==> src/rtl/pair_match_detector_pkg.sv <==
// Shared constants for the pair-match detector: default history length and
// the value the sample history is filled with on reset.
package pair_match_detector_pkg;

    localparam int   SEQ_LEN_DEFAULT = 4;
    localparam int   SEQ_LEN_MIN     = 2;
    // A 1 in the history marks a mismatch, so filling with ones forces z low
    // until a full window of matching samples has been collected.
    localparam logic RST_FILL_BIT    = 1'b1;

endpackage

==> src/rtl/pair_match_detector_if.sv <==
// Signal bundle for the pair-match detector: the two sampled data inputs and
// the match flag.
interface pair_match_detector_if;

    logic w1;
    logic w2;
    logic z;

    modport master (output w1, output w2, input  z);
    modport slave  (input  w1, input  w2, output z);

endinterface

==> src/rtl/pair_match_detector_shift_reg_n.sv <==
// Serial-in, parallel-out shift register with a synchronous reset to a
// configurable value. Bit 0 receives the newest sample.
module pair_match_detector_shift_reg_n #(
    parameter int               WIDTH   = 4,
    parameter logic [WIDTH-1:0] RST_VAL = '1
) (
    input  logic             clk,
    input  logic             rst,
    input  logic             din,
    output logic [WIDTH-1:0] dout
);

    logic [WIDTH-1:0] data_q;
    logic [WIDTH-1:0] data_d;

    always_comb begin
        data_d    = data_q;
        data_d[0] = din;
        for (int i = 1; i < WIDTH; i++) begin
            data_d[i] = data_q[i-1];
        end
    end

    always_ff @(posedge clk) begin
        if (rst) begin
            data_q <= RST_VAL;
        end else begin
            data_q <= data_d;
        end
    end

    assign dout = data_q;

endmodule

==> src/rtl/pair_match_detector.sv <==
// Moore-style detector: z is high when w1 and w2 were equal on each of the
// last SEQ_LEN sampled clock edges. SEQ_LEN must be at least 2.
module pair_match_detector
    import pair_match_detector_pkg::*;
#(
    parameter int SEQ_LEN = SEQ_LEN_DEFAULT
) (
    input  logic                 clk,
    input  logic                 rst,
    pair_match_detector_if.slave bus
);

    logic               w;
    logic [SEQ_LEN-1:0] hist;

    assign w = bus.w1 ^ bus.w2;

    pair_match_detector_shift_reg_n #(
        .WIDTH   (SEQ_LEN),
        .RST_VAL ({SEQ_LEN{RST_FILL_BIT}})
    ) u_shift (
        .clk  (clk),
        .rst  (rst),
        .din  (w),
        .dout (hist)
    );

    // z depends only on stored history, never directly on w1/w2.
    assign bus.z = ~|hist;

endmodule

==> src/flat_wrapper.sv <==
// flat-port wrapper written by rule: the top's interface ports become plain ports
module pair_match_detector_flat import pair_match_detector_pkg::*;
#(
    parameter int SEQ_LEN = SEQ_LEN_DEFAULT
)
  (clk, rst, bus_w1, bus_w2, bus_z);
  pair_match_detector_if bus_i ();
  input  logic clk;
  input  logic rst;
  input wire logic [$bits(bus_i.w1)-1:0] bus_w1;
  input wire logic [$bits(bus_i.w2)-1:0] bus_w2;
  output wire logic [$bits(bus_i.z)-1:0] bus_z;
  assign bus_i.w1 = bus_w1;
  assign bus_i.w2 = bus_w2;
  assign bus_z = bus_i.z;
  pair_match_detector #(.SEQ_LEN(SEQ_LEN)) u_core (.clk(clk), .rst(rst), .bus(bus_i));
endmodule
==> config.mk <==
export PLATFORM = asap7
export DESIGN_NAME = pair_match_detector_flat
export DESIGN_NICKNAME = d
export VERILOG_FILES = /design/src/rtl/pair_match_detector_pkg.sv /design/src/rtl/pair_match_detector_if.sv /design/src/rtl/pair_match_detector_shift_reg_n.sv /design/src/rtl/pair_match_detector.sv /design/src/flat_wrapper.sv
export SDC_FILE = /design/constraint.sdc
export NUM_CORES = 1
export LEC_CHECK = 0
export ABC_AREA = 0
export BUFFER_PORTS_ARGS = -buffer_cell BUFx4_ASAP7_75t_R
export CAP_MARGIN = 20
export CORE_AREA = 1.5 1.5 5.6 5.8
export CORNER = TC
export CTS_CLUSTER_SIZE = 16
export DETAILED_ROUTE_END_ITERATION = 7
export DIE_AREA = 0 0 7.1 7.3
export PLACE_DENSITY_LB_ADDON = 0.12
export RECOVER_POWER = 50
export SYNTH_ARGS = -nofsm -noshare
export SYNTH_HDL_FRONTEND = slang
export SYNTH_SLANG_ARGS = --single-unit
export TNS_END_PERCENT = 50
==> constraint.sdc <==
# times in ps, capacitances in fF
create_clock -name clk -period 310 [get_ports clk]
set_input_delay 62 -clock clk [delete_from_list [all_inputs] [get_ports clk]]
set_output_delay 62 -clock clk [all_outputs]
set_load 0.5 [all_outputs]
==> results of run 1 <==
synthesized netlist by cell type:
cell type	count
AND4x2	1
NAND2x2	1
NAND2x1	3
INVx2	1
XNOR2x1	1
DFFHQNx1	4
cells by family after synthesis:
| kind of cell | Yosys count |
|---|---|
| xor gates and xnor gates | 1 |
| and+or+nand+nor | 5 |
| DFF | 4 |
| buffers and inverters | 1 |
power breakdown:
part | switching [mW] | internal (mW)
Clock | 0.00609 | 0.00972
Sequential | 0.000469 | 0.0163
Combinational | 0.00123 | 0.00154
layout make-up:
cell class	instances	area (µm²)	area share (%)
Sequential cell	4	1.166	34.19
Tap cell	30	0.8748	25.64
Multi-Input combinational cell	6	0.6998	20.51
Timing Repair Buffer	4	0.4082	11.97
Clock buffer	3	0.2187	6.410
Inverter	1	0.04374	1.282
final timing paths:
check	from	to	slack (ps)	cells past startpoint
setup / recovery	u_core.u_shift.dout[0]	bus_z	97	2
hold reg to reg	u_core.u_shift.dout[1]	u_core.u_shift.dout[2]	50	1
setup reg to reg	u_core.u_shift.dout[0]	u_core.u_shift.dout[1]	225	1
hold / removal	u_core.u_shift.dout[1]	u_core.u_shift.dout[2]	50	1
metrics by stage:
| step | worst slack [ps] | util, % | hold slack [ps] | std cells |
|---|---|---|---|---|
| final | 97.01 | 20.80 | 49.81 | 48 |
| after global routing | 93.23 | 20.80 | 51.22 | 48 |
| after CTS | 96.51 | 20.89 | 49.55 | 48 |
| after detailed placement | 135.1 | 19.56 | 50.86 | 45 |
| after global placement | 134.0 | 19.56 | 51.29 | 45 |
| after floorplan | 161.2 | - | 49.05 | 11 |
critical path: stages, from the launching register on:
cell and delay (ps):
DFFHQNx1 56, AND4x2 37, BUFx4 23
per-layer routing:
layer	vias up	track usage (%)
M5	0	0.8482
M3	13	0.8827
M7	-	0
M1	46	-
M6	0	0
M4	3	2.190
M2	50	1.050
==> impl_metrics.tcl, run 1 <==
set metrics [dict create \
    crit_arrival_ps 151 \
    p_leak_nw 2.247 \
    area_growth_pct 77.23 \
    drive_gt1_share_pct 50.00 \
    end_kind "output pin" \
    fp.dieW_um 7.100 \
    report.power.total_mw 0.03533 \
    top_layer "M5" \
    final_area_um2 3.412 \
    die_h_um 7.300 \
    final_cell_mix "BUFx4 (4), DFFHQNx1 (4), NAND2x1 (3), BUFx2 (3)" \
    port-buffer-count 4 \
    worstMarginPinSlew_ps 52.21 \
    fillCellCount 77 \
    initial_core_util_pct 11.74 \
    avgSynthCellArea_um2 0.1750 \
    largest_register_ffs 4 \
    cts_resized 0 \
    synth_compound_area_share_pct 0 \
    fmax_ghz 4.695 \
    antenna_cells 0 \
    grt_pass1_vias 138 \
    num_rows 15 \
    synth.top_cell.area_share_pct 60.61 \
    yosysTopAreaCell "DFFHQNx1" \
    cts_buffer_depth 2 \
    gr-total-overflow 0 \
    slew_headroom_pct 83.68 \
    vias 112 \
    period_minus_slack_ps 213.0 \
    cap_violations 0 \
    htree_levels 1 \
    setup_viol 0 \
    finalClockSkew_ps 0.8071 \
    drcViolationCount 0 \
    track_usage_pct 0.9339 \
    syn_area_um2 1.925 \
    firstDrtPassIters 2 \
    synth_fa_ha_area_share_pct 0 \
    nNetsFinal 24 \
    yosys.area_share.simple_pct 27.27 \
    powerDensity_nw_per_um2 10360 \
    tritoncts "built" \
    route.detailed.wl_per_inst_um 0.6042 \
    hold_class "reg2reg" \
    grt_setup_unrepaired "false" \
    synth_comb_area_leader "simple AND/OR/NAND/NOR gates" \
    clock-root-buffer "BUFx2" \
    ctsHoldBuffers 0 \
    wirelength_m2_um 11 \
    synthCells 11 \
    ys_ff_latch 4 \
    fin_tns_setup_ps 0 \
    hold_viol_final 0 \
    period_share_pct 68.71 \
    insertion_delay_ps 34 \
    gp_congestion 0.4573 \
    grt_start_max_net_pins 5 \
    yosysWarningCount 1 \
    start_kind "flip-flop" \
    avgViaCountPerCell 2.333 \
    slew_violations 0 \
    die_area_um2 51.83 \
    core_um2 16.40 \
    path_clk_slew_ps 10 \
    yosysSeqAreaShare_pct 60.61 \
    io_pins 5 \
    wirelength_um 29 \
    synth_nets 15 \
    synthTopCellsByArea "DFFHQNx1 (61%), NAND2x1 (14%), XNOR2x1 (9.1%)" \
    cp_max_fo 2 \
    dr_wl_m3_um 6 \
    cts_sinks 4 \
    crit_type "reg2out" \
    drt_iter0_drc 5 \
    cts_made_buffers 3 \
    ir_drop_mv 1.448 \
    critPathRequiredTime_ps 248 \
    outcome "finished clean" \
    synth-xor-area-share_pct 9.091 \
    synth.distinct_cells 6 \
    wl_m4_um 6 \
    cts_setup_buffers 0 \
    grt_pass1_wl_um 44 \
    placed_area_um2 3.208 \
    final_antenna_net_count 0 \
]
No activity file was read; power rests on OpenSTA's default activity.
==> run 2: changes to the inputs <==
==> constraint.sdc (replaced) <==
# times in ps, capacitances in fF
create_clock -name clk -period 193 [get_ports clk]
set_input_delay 38.6 -clock clk [delete_from_list [all_inputs] [get_ports clk]]
set_output_delay 38.6 -clock clk [all_outputs]
set_load 0.5 [all_outputs]
==> impl_metrics.tcl, run 2 (synthesis results as in run 1) <==
set metrics [dict create \
    cts_buffer_depth 2 \
    setup_viol 0 \
    vias 108 \
    fp.dieW_um 7.100 \
    powerDensity_nw_per_um2 16420 \
    num_rows 15 \
    die_h_um 7.300 \
    hold_viol_final 0 \
    nNetsFinal 24 \
    dp.cells 45 \
    outcome "finished clean" \
    track_usage_pct 0.9198 \
    ir_drop_mv 2.405 \
    cts_sinks 4 \
    avgViaCountPerCell 2.250 \
    period_share_pct 97.80 \
    io_pins 5 \
    cts_made_buffers 3 \
    place_hpwl_um 24.50 \
    core_um2 16.40 \
    firstDrtPassIters 2 \
    drt_iter0_drc 1 \
    fmax_ghz 5.298 \
    drcViolationCount 0 \
    ctsHoldBuffers 0 \
    final_area_um2 3.426 \
    fin_tns_setup_ps 0 \
    end_kind "output pin" \
    regToRegEndpoint "u_core.u_shift.dout[1]" \
    cp_max_fo 2 \
    start_kind "flip-flop" \
    clock-root-buffer "BUFx2" \
    period_minus_slack_ps 188.7 \
    wirelength_m2_um 12 \
    wirelength_um 29 \
    wl_m4_um 4 \
    antenna_cells 0 \
    htree_levels 1 \
    grt_setup_unrepaired "false" \
    placed_area_um2 3.208 \
    slew_headroom_pct 90.86 \
    cts_setup_buffers 0 \
    route.detailed.wl_per_inst_um 0.6042 \
    min-delay-start "rst" \
    slew_violations 0 \
    grt_start_max_net_pins 5 \
    gr-total-overflow 0 \
    cts_resized 0 \
    whs_path_depth 3 \
    crit_type "reg2out" \
    gp_congestion 0.4573 \
    die_area_um2 51.83 \
    path_clk_slew_ps 9 \
    final_antenna_net_count 0 \
    initial_core_util_pct 11.74 \
    hold_class "in2reg" \
    rr_startpoint "u_core.u_shift.dout[0]" \
    grt_pass1_vias 119 \
    finalClockSkew_ps 0.7058 \
    cap_violations 0 \
    worstMarginPinSlew_ps 29.24 \
    p_leak_nw 2.273 \
    critPathRequiredTime_ps 154 \
    rrSetupSlack_ps 107 \
    drive_gt1_share_pct 55.56 \
    area_growth_pct 77.99 \
    dr_wl_m3_um 7 \
    stdcell_count 48 \
    final_cell_mix "BUFx4 (4), DFFHQNx1 (4), NAND2x1 (3), BUFx2 (3)" \
    largest_register_ffs 4 \
    port-buffer-count 4 \
    worstHoldEndpoint "u_core.u_shift.dout[0]" \
    insertion_delay_ps 34 \
    crit_arrival_ps 150 \
    r2r_cells 1 \
    tritoncts "built" \
    grt_pass1_wl_um 44 \
]
==> run 2: cell count changes in the layout (fill, tap and decap cells not counted) <==
cell   before  now
INVx2       0    1
INVx1       1    0
==> run 2: critical path, stage by stage (launching register included) <==
cell,delay (ps)
DFFHQNx1,56
AND4x2,37
BUFx4,23
==> run 2: layout make-up <==
class / count / area (µm²)
clock buffer: 3 / 0.2187
fill: 86 / 12.98
inverter: 1 / 0.05832
multi-input combinational: 6 / 0.6998
sequential: 4 / 1.166
tap: 30 / 0.8748
timing repair buffer: 4 / 0.4082
==> run 2: how the worst max path moves through the flow <==
stage                           startpoint  endpoint  cells after the start
global placement    u_core.u_shift.dout[0]     bus_z                      2
global route        u_core.u_shift.dout[0]     bus_z                      2
detailed placement  u_core.u_shift.dout[0]     bus_z                      2
finish              u_core.u_shift.dout[0]     bus_z                      2
CTS                 u_core.u_shift.dout[0]     bus_z                      2
floorplan           u_core.u_shift.dout[1]     bus_z                      1
==> run 2: per-layer routing <==
metal / track usage (%) / vias up / share of wire (%)
M7: 0 / - / 0
M6: 0 / 0 / 0
M5: 0.5089 / 0 / 17
M4: 2.190 / 3 / 14
M3: 0.8197 / 9 / 24
M2: 1.331 / 50 / 41
M1: - / 46 / -
==> run 2: through the flow <==
| step | util [%] | power, mW | hold WS, ps | setup slack [ps] |
|---|---|---|---|---|
| 2_1_floorplan | - | 0.02981 | 45.11 | 67.64 |
| 3_5_place_dp | 19.56 | 0.03200 | 50.94 | 41.54 |
| 5_1_grt | 20.89 | 0.05831 | 35.47 | 0.1229 |
| 6_report | 20.89 | 0.05627 | 36.37 | 4.250 |
| 3_3_place_gp | 19.56 | 0.03202 | 50.78 | 40.26 |
| 4_1_cts | 20.89 | 0.05683 | 36.25 | 3.442 |
==> run 2: power by group <==
group | total, mW | internal, mW | switching (mW)
sequential | 0.0269 | 0.0262 | 0.000757
combinational | 0.00454 | 0.00250 | 0.00204
clock | 0.0248 | 0.0156 | 0.00921
total | 0.0563 | 0.0443 | 0.0120
